File: config.mk
export PLATFORM = asap7
export DESIGN_NAME = lab3_mem_blocking_mem_arb
export DESIGN_NICKNAME = d
export VERILOG_FILES = /design/src/rtl/lab3_mem_blocking_mem_arb.sv
export SDC_FILE = /design/constraint.sdc
export NUM_CORES = 1
export LEC_CHECK = 0
export ABC_CLOCK_PERIOD_IN_PS = 290
export BUFFER_PORTS_ARGS = -buffer_cell BUFx2_ASAP7_75t_R
export CORE_AREA = 3 3 30.2 30.4
export CORNER = TC
export DETAILED_ROUTE_END_ITERATION = 8
export DIE_AREA = 0 0 33.2 33.4
export GPL_ROUTABILITY_DRIVEN = 1
export GPL_TIMING_DRIVEN = 0
export PLACE_DENSITY = 0.49
export SLEW_MARGIN = 20
export SYNTH_ARGS = -nofsm -noshare
export SYNTH_HDL_FRONTEND = slang
export SYNTH_SLANG_ARGS = --single-unit
export TNS_END_PERCENT = 5
File: constraint.sdc
# times in ps, capacitances in fF
create_clock -name clk -period 290 [get_ports clk]
set_clock_uncertainty 5 [all_clocks]
set_input_delay 14.5 -clock clk [delete_from_list [all_inputs] [get_ports clk]]
set_output_delay 14.5 -clock clk [all_outputs]
set_load 2 [all_outputs]
File: src/rtl/lab3_mem_blocking_mem_arb.sv
`timescale 1ns/1ps
`default_nettype none
// ============================================================================
// Module      : lab3_mem_blocking_mem_arb
// Description : Two-port blocking memory arbiter that lets two caches share
//               one memory port, with one transaction outstanding at a time.
//               Define LAB3_MEM_MEM_ARB_RR_EN for round-robin arbitration;
//               fixed priority to port 0 otherwise.
// Revision    : 1.0 - initial release
// ============================================================================
module lab3_mem_blocking_mem_arb #(
    parameter int p_req_nbits  = 175,
    parameter int p_resp_nbits = 145
) (
    input  logic                    clk,
    input  logic                    reset,

    input  logic [p_req_nbits-1:0]  req0_msg,
    input  logic                    req0_val,
    output logic                    req0_rdy,
    input  logic [p_req_nbits-1:0]  req1_msg,
    input  logic                    req1_val,
    output logic                    req1_rdy,

    output logic [p_resp_nbits-1:0] resp0_msg,
    output logic                    resp0_val,
    input  logic                    resp0_rdy,
    output logic [p_resp_nbits-1:0] resp1_msg,
    output logic                    resp1_val,
    input  logic                    resp1_rdy,

    output logic [p_req_nbits-1:0]  memreq_msg,
    output logic                    memreq_val,
    input  logic                    memreq_rdy,
    input  logic [p_resp_nbits-1:0] memresp_msg,
    input  logic                    memresp_val,
    output logic                    memresp_rdy
);

    typedef enum logic [1:0] {
        ST_IDLE = 2'd0,
        ST_REQ  = 2'd1,
        ST_RESP = 2'd2
    } state_t;

    state_t                 r_state;
    logic [p_req_nbits-1:0] r_req_buf;
    logic                   r_owner;
    logic                   r_prio;

    logic w_idle;
    logic w_in_req;
    logic w_in_resp;
    logic w_grant1;
    logic w_req_go;
    logic w_owner_rdy;

    assign w_idle    = (r_state == ST_IDLE);
    assign w_in_req  = (r_state == ST_REQ);
    assign w_in_resp = (r_state == ST_RESP);

    // Port 1 wins when it is the only requester or when it holds priority.
    assign w_grant1 = req1_val && (!req0_val || r_prio);

    // Ready is masked while reset is held so no handshake can complete.
    assign req0_rdy = reset && w_idle && req0_val && !w_grant1;
    assign req1_rdy = reset && w_idle && w_grant1;
    assign w_req_go = req0_rdy || req1_rdy;

    assign memreq_val = w_in_req;
    assign memreq_msg = w_in_req ? r_req_buf : '0;

    assign w_owner_rdy = r_owner ? resp1_rdy : resp0_rdy;
    assign memresp_rdy = w_in_resp && w_owner_rdy;

    // Response data fans out to both ports; only the valids are steered.
    assign resp0_msg = memresp_msg;
    assign resp1_msg = memresp_msg;
    assign resp0_val = w_in_resp && !r_owner && memresp_val;
    assign resp1_val = w_in_resp &&  r_owner && memresp_val;

    always_ff @(posedge clk or negedge reset) begin
        if (!reset) begin
            r_state   <= ST_IDLE;
            r_req_buf <= '0;
            r_owner   <= 1'b0;
            r_prio    <= 1'b0;
        end else begin
            case (r_state)
                ST_IDLE: begin
                    if (w_req_go) begin
                        r_req_buf <= w_grant1 ? req1_msg : req0_msg;
                        r_owner   <= w_grant1;
`ifdef LAB3_MEM_MEM_ARB_RR_EN
                        r_prio    <= !w_grant1;
`else
                        r_prio    <= 1'b0;
`endif
                        r_state   <= ST_REQ;
                    end
                end
                ST_REQ: begin
                    if (memreq_rdy) begin
                        r_state <= ST_RESP;
                    end
                end
                ST_RESP: begin
                    if (memresp_val && w_owner_rdy) begin
                        r_state <= ST_IDLE;
                    end
                end
                default: begin
                    r_state <= ST_IDLE;
                end
            endcase
        end
    end

endmodule
`default_nettype wire

# Word-level counts from Yosys, hierarchy flattened
# Index checks and enable logic that the tools add are counted.
# classes
n_lt_le_gt_ge	0
muxes	7
reduce_logical	18
bitwise	0
shift	0
eq_ne	5
addsub	0
n_div	0
mul	0
# op_table
operator	n
$mux W175	2
$logic_and A1 B1 Y1	11
$mux W2	3
$pmux W2 S3	1
$ne A2 B1 Y1 const B	2
$logic_not A1 Y1	3
$reduce_and A3 Y1	1
$eq A2 B1 Y1 const B	1
$eq A2 B2 Y1 const B	1
$logic_not A2 Y1	1
$ne A2 B2 Y1 const B	1
$reduce_and A2 Y1	1
$logic_or A1 B1 Y1	1
$mux W1	1
# totals
romBits	0
inputBits	503
memories	0
ram_bits	0
regBits	178
latch_bits	0
wordCells	33

# Logic depth before layout (Yosys ltp)
# Gate-level depths: netlist (run 1).
# depth
ltp_word	7
mapped_depth	7
ltp_nobuf	4

# Worst setup path after synthesis (run 1)
# Ideal clock, no wire load.
# synth_timing
path_kind	flip-flop to flip-flop
from	register r_state[1]
to	register r_req_buf[100]
setup_ps	18.8
stages_incl_launch_ff	8
arrival_time_ps	225.1
path_slack_ps	41.1
t_required_ps	266.2
cell_sequence	DFFASRHQNx1 AND3x4 OAI21x1 BUFx3 BUFx6f BUFx4f NAND2x1 OA21x2
# synth_via
elab_chain_len	6
elab_cells_between_ends	7
# synth_lines
element	line	rtl
start: declaration	46	state_t r_state;
start signal: assignment	84	r_state <= ST_IDLE;
start signal: assignment	99	r_state <= ST_REQ;
start signal: assignment	104	r_state <= ST_RESP;
$logic_not A2 Y1 (*)	58, 89	
$logic_and A1 B1 Y1	66, 67	
$logic_and A1 B1 Y1 (2 in series)	66	assign req0_rdy = reset && w_idle && req0_val && !w_grant1;
$logic_or A1 B1 Y1	68	assign w_req_go = req0_rdy || req1_rdy;
$reduce_and A2 Y1 (no source line) (*)	n/a	
end signal: assignment	92	r_req_buf <= w_grant1 ? req1_msg : req0_msg;
end: declaration	47	logic [p_req_nbits-1:0] r_req_buf;
# Mark *: on every way between the ends. The rest lies on a longest branch, timed or not.
# A chain may end at the register's enable or synchronous reset.

# Worst setup path in the final report (run 1)
# layout_timing
from	input port reset
to	output port req0_rdy
# layout_via
elab_chain_len	3
# layout_lines
element	line	rtl
start: declaration	16	input logic reset,
$logic_and A1 B1 Y1 (3 in series)	66	
end: declaration	20	output logic req0_rdy,
# No other way between the ends.

==> results.ini, run 1 <==
[timing]
rsz0062_at_grt=true
final.setup.worst_slack_ps=-43.5
post-route-period-util=1.15
period_needed_ps=334
finalSetupTns_ps=-9847
setup_viol=353
fmax_mhz=3000
hold_ws_ps=1.11
hold_viol_final=0
slew_headroom=0.367
worstMarginPinSlew_ps=203
drv_slew=0

[cells_and_area]
n_fill_cell=3984
layoutNonFillerInstCount=3518
drive_gt1_frac=0.673
n_antenna_cell=0
area.growth.synth_to_final_pct=79.9
nNetsFinal=3757
final_cell_mix=1897 x BUFx2, 178 x AND3x1, 178 x DFFASRHQNx1, 178 x TIEHIx1, 177 x NAND2x1
final_common_cell=BUFx2

[floorplan]
core_area_sq_um=733
die_h_um=33.4
start_util=0.244
rows=100
pin_count=974
die_w_um=33.2
dieArea_sq_mm=0.00111

[detailed_routing]
totalWireLength_um=10200
vias=21400
wl_m3_um=3930
final_antenna_net_count=0
drt_iter0_drc=384
drt-wirelength-per-cell_um=2.91
m2_length_um=3110
m4_length_um=1970
drc=0
avgViaCountPerCell=6.09
dr.pass1.iters=4

[clock_tree]
cts_tree=built
cts_buffer_depth=2
cts_htree_levels=4
cts-root-buf=BUFx8
clkLatencyLatePin_ps=99
clock-sinks=178
cts_buffers=17
cts.reportedPaths.clkPinSlew_ps=14

[logic_synthesis]
yosys_warnings=1
synthTopCellsByArea=DFFASRHQNx1 38%, BUFx2 16%, OA21x2 10%, AND3x1 8.7%, NAND2x1 8.7%
netlist_area_sq_um=179
synth_top_area_cell=DFFASRHQNx1
syn-mean-instance-area_sq_um=0.121
netlist.area_leader.share=0.377
synth_seq_cells=178
synth_cells=1481
ys_types=17
synth_seq_area_share=0.377

[setup_path]
cp_max_fo=63
critical_path_class=primary input to output port
r2r-start=r_state[1]
end_kind=output port
reg2reg_depth=8
start_kind=primary input
critPathRequiredTime_ps=271
r2r-end=r_req_buf[69]
crit_start=reset
critical_path_arrival_ps=314
ff2ff_setup_slack_ps=-29

[grt]
grt_overflow=0
grt_usage=0.105
grt_pass1_vias=19800
grt_max_degree=64
grt_pass1_wl_um=13700

[worst_hold_path]
min-delay-start=req1_msg[32]
whs_path_depth=6
min_path_type=primary input to register
hold_path_end=r_req_buf[32]

[placement]
post-place-ws_ps=-134
dp.cells=2738
port-buffer-count=827
place_hpwl_um=8480
gp_congestion=0.581

[status]
status=finished with violations
failed_checks=negative setup slack

[power]
power_density_mw_per_mm2=16200
p_leak_nw=265
ir_drop_uv=6990

[run]
max-cap-violations=0

final cells by class:
cell class | count | area (sq um) | share of cell area
Buffer | 406 | 33.4 | 0.104
Clock buffer | 24 | 6.49 | 0.0202
Clock inverter | 8 | 0.991 | 0.00308
Inverter | 4 | 0.190 | 0.000589
Multi-Input combinational cell | 892 | 81.1 | 0.252
Sequential cell | 178 | 67.5 | 0.210
Tap cell | 251 | 7.32 | 0.0227
Tie cell | 178 | 7.79 | 0.0242
Timing Repair Buffer | 1577 | 117 | 0.364
cells in the mapped netlist (all sizes together):
cell type	n
NAND2	178
OAI21	2
TIEHI	1
NOR2	177
AO22	1
OA21	175
INV	4
AO21	176
AND3	179
AOI21	1
BUF	406
AND2	3
DFFASRHQN	178
through the flow:
stage               power (mW)  area, sq um   util
CTS                       5.19          307  0.419
global route              5.42          322  0.439
finish                    5.21          322  0.439
floorplan                 3.22          187      -
global placement          4.08          254  0.347
detailed placement        4.08          255  0.348
worst max-delay path: stages:
cell and delay (ps):
BUFx10 17, BUFx2 34, BUFx24 38, BUFx24 27, AND3x4 61, BUFx3 23
AND2x2 22, BUFx2 23
worst max-delay path by stage:
stage / end / slack (ps) / cells past startpoint
2_1_floorplan: r_req_buf[100] / 41 / 7
3_3_place_gp: r_req_buf[73] / -402 / 7
3_5_place_dp: r_req_buf[75] / -134 / 9
4_1_cts: memreq_msg[134] / -35 / 6
5_1_grt: memreq_msg[134] / -56 / 6
6_report: req0_rdy / -44 / 8
repair_timing:
item | CTS | global route
hold endpoints to repair | 294 | 223
gates cloned | 2 | 0
resized for setup | 97 | 44
setup buffers | 7 | 0
pin swaps | 2 | 2
setup endpoints to repair | 353 | 357
hold buffers | 557 | 182
layer usage:
metal / GRT usage / up-vias / part of all wire
M1: - / 7946 / -
M2: 0.177 / 11000 / 0.30
M3: 0.177 / 1823 / 0.38
M4: 0.103 / 632 / 0.19
M5: 0.0694 / 5 / 0.12
M6: 0 / 0 / 0.000098
M7: 0 / - / 0
cell families (layout without fill, tap and decap cells):
group / after synthesis / count (layout) / share of synthesized area
simple gates: 537 / 537 / 0.263
buf+inv: 410 / 2019 / 0.170
compound gates: 355 / 355 / 0.189
flops: 178 / 178 / 0.377
other cells: 1 / 178 / 0.000245
sequential cells by signal (all words and copies together), names as in the netlist:
name       count
r_req_buf    175
r_state        2
r_owner        1
power breakdown:
group	total [mW]	switching, mW	internal (mW)
sequential	1.61	0.315	1.29
clock	0.816	0.331	0.485
combinational	2.78	1.33	1.45
total	5.21	1.98	3.23
No activity file was read; power rests on OpenSTA's default activity.
==> run 2: changes to the inputs <==
==> constraint.sdc (replaced) <==
# times in ps, capacitances in fF
create_clock -name clk -period 290 [get_ports clk]
set_clock_uncertainty 5 [all_clocks]
set_input_delay 29 -clock clk [delete_from_list [all_inputs] [get_ports clk]]
set_output_delay 29 -clock clk [all_outputs]
set_load 2 [all_outputs]
==> results.ini, run 2 (synthesis gave the netlist of run 1 again) <==
[clock_tree]
cts_htree_levels=4  ; unchanged
cts.reportedPaths.clkPinSlew_ps=19  ; +5 ps
clock-sinks=178  ; unchanged
clkLatencyLatePin_ps=99  ; about the same
cts-root-buf=BUFx8
cts_buffers=17  ; unchanged
cts_buffer_depth=2  ; unchanged
cts_tree=built

[detailed_routing]
drt_iter0_drc=358  ; -6.8%
dr.pass1.iters=4  ; unchanged
drt-wirelength-per-cell_um=3.00  ; +3.2%
final_antenna_net_count=0  ; unchanged
drc=0  ; unchanged
avgViaCountPerCell=6.11  ; +0.33%
totalWireLength_um=10100  ; -1.1%
vias=20600  ; -3.8%

[timing]
worstMarginPinSlew_ps=198  ; -4.34 ps
finalSetupTns_ps=-10628  ; -781 ps
fmax_mhz=2910  ; -2.8%
slew_headroom=0.381  ; +0.0136
hold_viol_final=0  ; unchanged
post-route-period-util=1.18  ; +0.0332
period_needed_ps=343  ; +9.63 ps
drv_slew=0  ; unchanged
final.setup.worst_slack_ps=-53.2  ; -9.63 ps
setup_viol=329  ; -6.8%
rsz0062_at_grt=true

[floorplan]
rows=100  ; unchanged
pin_count=974  ; unchanged
start_util=0.244  ; unchanged
die_h_um=33.4  ; unchanged
die_w_um=33.2  ; unchanged
core_area_sq_um=733  ; unchanged
dieArea_sq_mm=0.00111  ; unchanged

[cells_and_area]
nNetsFinal=3611  ; -3.9%
drive_gt1_frac=0.658  ; -0.0153
layoutNonFillerInstCount=3372  ; -4.2%
largest_register_ffs=175  ; unchanged
top_regs=r_req_buf: 175 flops, r_state: 2 flops, r_owner: 1 flops
final_common_cell=BUFx2
area.growth.synth_to_final_pct=74.5
design_area_sq_um=312  ; -3.0%
n_antenna_cell=0  ; unchanged
regMostFlops=r_req_buf
final_cell_mix=1747 x BUFx2, 178 x AND3x1, 178 x DFFASRHQNx1, 178 x TIEHIx1, 177 x NAND2x1

[worst_hold_path]
min-delay-start=req1_msg[136]
whs_path_depth=5  ; -1
min_path_type=primary input to register

[power]
power.total_mw=5.18  ; -0.53%
pwr-share-clk=0.157  ; about the same
p_leak_nw=257  ; -3.1%
pwr-share-comb=0.532  ; -0.002
p_sw_frac=0.380  ; about the same
ir_drop_uv=6980  ; -0.11%
netSwitchingPower_mw=1.97  ; -0.54%
power_density_mw_per_mm2=16600  ; +2.6%
p_int_mw=3.21  ; -0.52%
pwr-share-seq=0.311  ; +0.002

[setup_path]
critical_path_class=register to output port
ff2ff_setup_slack_ps=-32  ; -3 ps
r2r-start=r_state[1]
crit_start=r_state[0]
critical_path_arrival_ps=309  ; -5 ps
start_kind=register
end_kind=output port
critPathRequiredTime_ps=256  ; -15 ps
r2r-end=r_req_buf[69]
cp_max_fo=10  ; -84%
reg2reg_depth=8  ; unchanged
crit_end=memreq_msg[83]

[grt]
grt_usage=0.105  ; about the same
grt_pass1_wl_um=13700  ; about the same
grt_max_degree=64  ; unchanged
grt_pass1_vias=19800  ; -0.16%
grt_overflow=0  ; unchanged

[placement]
port-buffer-count=827  ; unchanged
post-place-ws_ps=-149  ; -14.5 ps
gp_congestion=0.581  ; unchanged
post_dp_cell_area_sq_um=255  ; unchanged
dp.cells=2738  ; unchanged
place_hpwl_um=8480  ; unchanged

[status]
failed_checks=negative setup slack
status=finished with violations

[run]
max-cap-violations=0  ; unchanged

-- run 2: cell types whose count changed in the layout (fill, tap and decap cells not counted) --
cell     previous run  this run
BUFx12f             5        10
BUFx6f             38        37
BUFx10              3         2
BUFx2            1897      1747
AND2x2              3         2
BUFx8               6         7
AND2x4              0         1
-- run 2: power groups by stage --
stage	clock network [mW]	registers [mW]	logic (mW)
2_1_floorplan	0	1.59	1.63
3_3_place_gp	0	1.63	2.45
3_5_place_dp	0	1.62	2.46
4_1_cts	0.827	1.61	2.76
5_1_grt	0.853	1.63	2.91
6_report	0.816	1.61	2.76
-- run 2: how the worst min path moves through the flow --
stage	slack, ps	end
6_report	1	r_req_buf[136]
4_1_cts	0.005	r_req_buf[155]
2_1_floorplan	3	r_owner
3_3_place_gp	42	r_state[0]
5_1_grt	0.4	r_req_buf[24]
3_5_place_dp	37	r_req_buf[76]
-- run 2: final cells by class --
type                       count  area (sq um)
buffer                       406          33.6
inverter                       4         0.190
clock buffer                  24          6.49
sequential                   178          67.5
tap                          251          7.32
fill                        4035           421
timing repair buffer        1431           107
multi-input combinational    892          81.1
tie                          178          7.79
clock inverter                 8         0.991
-- run 2: what timing repair did --
item,4_1_cts,5_1_grt
gates cloned,2,0
setup buffers,8,0
setup endpoints to repair,355,357
hold endpoints to repair,280,61
pin swaps,3,5
hold buffers,550,42
-- run 2: critical path, cell delays in order, from the launching register on --
cell,delay [ps]
DFFASRHQNx1,64
INVx2,15
NAND2x2,23
BUFx12f,29
BUFx4f,32
NOR2x1,15
BUFx2,25
-- run 2: layer usage --
metal / global-route usage / up-vias / wire length [um]
M1: - / 7654 / -
M2: 0.177 / 10600 / 3000
M3: 0.176 / 1712 / 3870
M5: 0.0696 / 9 / 1220
M4: 0.103 / 622 / 2040
M7: 0 / - / 0
M6: 0 / 2 / 1
-- run 2: stage by stage --
step | utilization | hold slack (ps)
after global routing | 0.425 | 0.408
after global placement | 0.347 | 42.3
after CTS | 0.419 | 0.00477
after detailed placement | 0.348 | 36.6
final | 0.425 | 1.27
after floorplan | - | 2.84
==> run 3: changes to the inputs <==
- ABC_AREA: not set -> 1
- PLACE_DENSITY: 0.49 -> 0.57
==> results.ini, run 3 <==
[status]
status=finished with violations
failed_checks=negative setup slack

[setup_path]
start_kind=register
worstPathCellList=INVx2 > NOR2x2 > BUFx12f > BUFx6f > AND2x2 > BUFx2
cp_max_fo=10  ; unchanged
reg2reg_depth=8  ; unchanged
critical_path_class=register to output port
cp_slowest_cell=DFFASRHQNx1
end_kind=output port
critPathRequiredTime_ps=256  ; about the same
critical_path_arrival_ps=296  ; -13 ps
max_stage_delay_ps=65  ; about the same
r2r-start=r_state[0]
crit_start=r_state[1]

[floorplan]
pin_count=974  ; unchanged
die_w_um=33.2  ; unchanged
start_util=0.316  ; +0.0722
core_area_sq_um=733  ; unchanged
dieArea_sq_mm=0.00111  ; unchanged
die_h_um=33.4  ; unchanged
rows=100  ; unchanged

[logic_synthesis]
ys_types=19  ; +2
synthTopCellsByCount=357 x BUFx2, 357 x INVx1, 354 x OAI21x1
ys.flop_type=DFFASRHQNx1
synth_seq_area_share=0.291  ; -0.0862
synth_cells=2013  ; +36%
yosys_warnings=1  ; unchanged
netlist.area_leader.share=0.291  ; -0.0862
synthArstFlopShare=1.00  ; unchanged
synthTopCellsByArea=DFFASRHQNx1 29%, OAI21x1 18%, NAND2x2 13%, NAND2x1 12%, BUFx2 11%
synth_seq_cells=178  ; unchanged
netlist_area_sq_um=232  ; +30%
synth_top_area_cell=DFFASRHQNx1
syn-mean-instance-area_sq_um=0.115  ; -4.6%

[detailed_routing]
dr.pass1.iters=4  ; unchanged
drc=0  ; unchanged
vias=22700  ; +10%
drt_iter0_drc=234  ; -35%
avgViaCountPerCell=5.65  ; -7.5%
drt-wirelength-per-cell_um=2.47  ; -18%
totalWireLength_um=9940  ; -1.8%
final_antenna_net_count=0  ; unchanged

[worst_hold_path]
min_path_type=primary input to register
whs_path_depth=7  ; +2
min-delay-start=req1_msg[11]

[timing]
worstMarginPinSlew_ps=227  ; +28.8 ps
slew_headroom=0.291  ; -0.0901
setup_viol=178  ; -46%
period_needed_ps=330  ; -12.9 ps
fmax_mhz=3030  ; +3.9%
rsz0062_at_grt=true
final.setup.worst_slack_ps=-40.3  ; +12.9 ps
post-route-period-util=1.14  ; -0.0443
hold_viol_final=0  ; unchanged
drv_slew=0  ; unchanged

[grt]
grt_overflow=0  ; unchanged
grt_usage=0.105  ; about the same
grt_pass1_wl_um=14100  ; +2.6%
grt_pass1_vias=22700  ; +15%
grt_max_degree=67  ; +4.7%

[cells_and_area]
area.growth.synth_to_final_pct=61.5
nNetsFinal=4257  ; +18%
n_fill_cell=3957  ; -1.9%
largest_register_ffs=175  ; unchanged
drive_gt1_frac=0.629  ; -0.0292
final_common_cell=BUFx2
top_regs=r_req_buf: 175 flops, r_state: 2 flops, r_owner: 1 flops
final_cell_mix=1841 x BUFx2, 356 x INVx1, 354 x OAI21x1
n_antenna_cell=0  ; unchanged
regMostFlops=r_req_buf

[power]
power.total_mw=5.37  ; +3.6%
power_density_mw_per_mm2=14300  ; -14%
p_int_mw=3.16  ; -1.5%
p_leak_nw=313  ; +22%
ir_drop_uv=6420  ; -8.0%
p_sw_frac=0.411  ; +0.0309
pwr-share-seq=0.255  ; -0.056
pwr-share-clk=0.148  ; -0.009
netSwitchingPower_mw=2.21  ; +12%
pwr-share-comb=0.598  ; +0.066

[clock_tree]
cts_buffer_depth=2  ; unchanged
cts-root-buf=BUFx8
cts_buffers=17  ; unchanged
cts_htree_levels=4  ; unchanged
clock-sinks=178  ; unchanged
clkLatencyLatePin_ps=83  ; -15 ps
cts_tree=built
cts.reportedPaths.clkPinSlew_ps=17  ; -2 ps

[run]
max-cap-violations=0  ; unchanged

[placement]
post-place-ws_ps=-56.7  ; +92.0 ps
place_hpwl_um=8320  ; -1.9%
gp_congestion=0.573  ; -1.2%
port-buffer-count=827  ; unchanged

[run 3: cell types whose count changed after synthesis, sizes merged]
cell    change
OA21      -175
AO22        -1
AND3      -178
INV       +355
OAI21     +352
AND2      +174
AOI211      +1
AND4        +2
AOI21       -1
NOR2      -175
AO21      -175
NAND2     +353
[run 3: kinds of logic after synthesis]
group	after synthesis	synth area share
flops	178	0.291
simple gates	713	0.320
buf+inv	765	0.209
other cells	1	0.000189
compound gates	356	0.179
[run 3: final timing paths]
path,slack [ps],endpoint
worst max-delay path,-40,memreq_msg[60]
worst min-delay path,6,r_req_buf[11]
worst max register to register,2,r_req_buf[63]
worst min register to register,65,r_req_buf[127]
max in group asynchronous,168,r_req_buf[150]
min in group asynchronous,9,r_req_buf[162]
[run 3: cell type report]
class | count | area, sq um | area share
multi-input cells | 1069 | 116 | 0.310
repair buffers | 1545 | 116 | 0.310
flip-flops and latches | 178 | 67.5 | 0.180
plain buffers | 406 | 35.9 | 0.0960
inverters | 359 | 15.7 | 0.0421
tie cells | 178 | 7.79 | 0.0208
well taps | 251 | 7.32 | 0.0196
clock buffers | 21 | 5.93 | 0.0159
clock inverters | 11 | 1.95 | 0.00522
[run 3: critical path, delay by kind of cell (launching register included)]
| family | cells | cell delay, ps |
|---|---|---|
| buf+inv | 4 | 97 |
| simple gates | 2 | 40 |
| flops | 1 | 65 |
[run 3: metal layers]
metal,routed length [um],vias to the layer above,track usage
M4,1620,653,0.0787
M2,2920,11500,0.180
M6,0,0,0
M1,-,8950,-
M5,1240,6,0.0731
M7,0,-,0
M3,4150,1619,0.190
[run 3: power groups by stage]
| stage | clock, mW | sequential, mW | combinational, mW |
|---|---|---|---|
| 2_1_floorplan | 0 | 1.37 | 2.11 |
| 3_3_place_gp | 0 | 1.39 | 2.79 |
| 3_5_place_dp | 0 | 1.39 | 2.82 |
| 4_1_cts | 0.807 | 1.37 | 3.17 |
| 5_1_grt | 0.832 | 1.38 | 3.39 |
| 6_report | 0.792 | 1.37 | 3.21 |
[run 3: repair_timing]
item,CTS,global route
hold buffers,662,50
setup buffers,4,0
endpoints found under the hold margin,234,50
pin swaps,3,42
endpoints found under the setup margin,294,319
gates resized for setup,126,47
[run 3: per-stage QoR]
| stage | cell area [sq um] | utilization | std cells | hold WS [ps] | setup TNS [ps] |
|---|---|---|---|---|---|
| 6_report | 374 | 0.510 | 4018 | 6.01 | -5394 |
| 5_1_grt | 374 | 0.510 | 4018 | 1.65 | -8719 |
| 4_1_cts | 369 | 0.503 | 3968 | -8.64 | -7059 |
| 3_5_place_dp | 308 | 0.420 | 3270 | 36.6 | -6662 |
| 3_3_place_gp | 307 | 0.419 | 3268 | 56.7 | -89531 |
| 2_1_floorplan | 240 | - | 2190 | 2.84 | 0 |
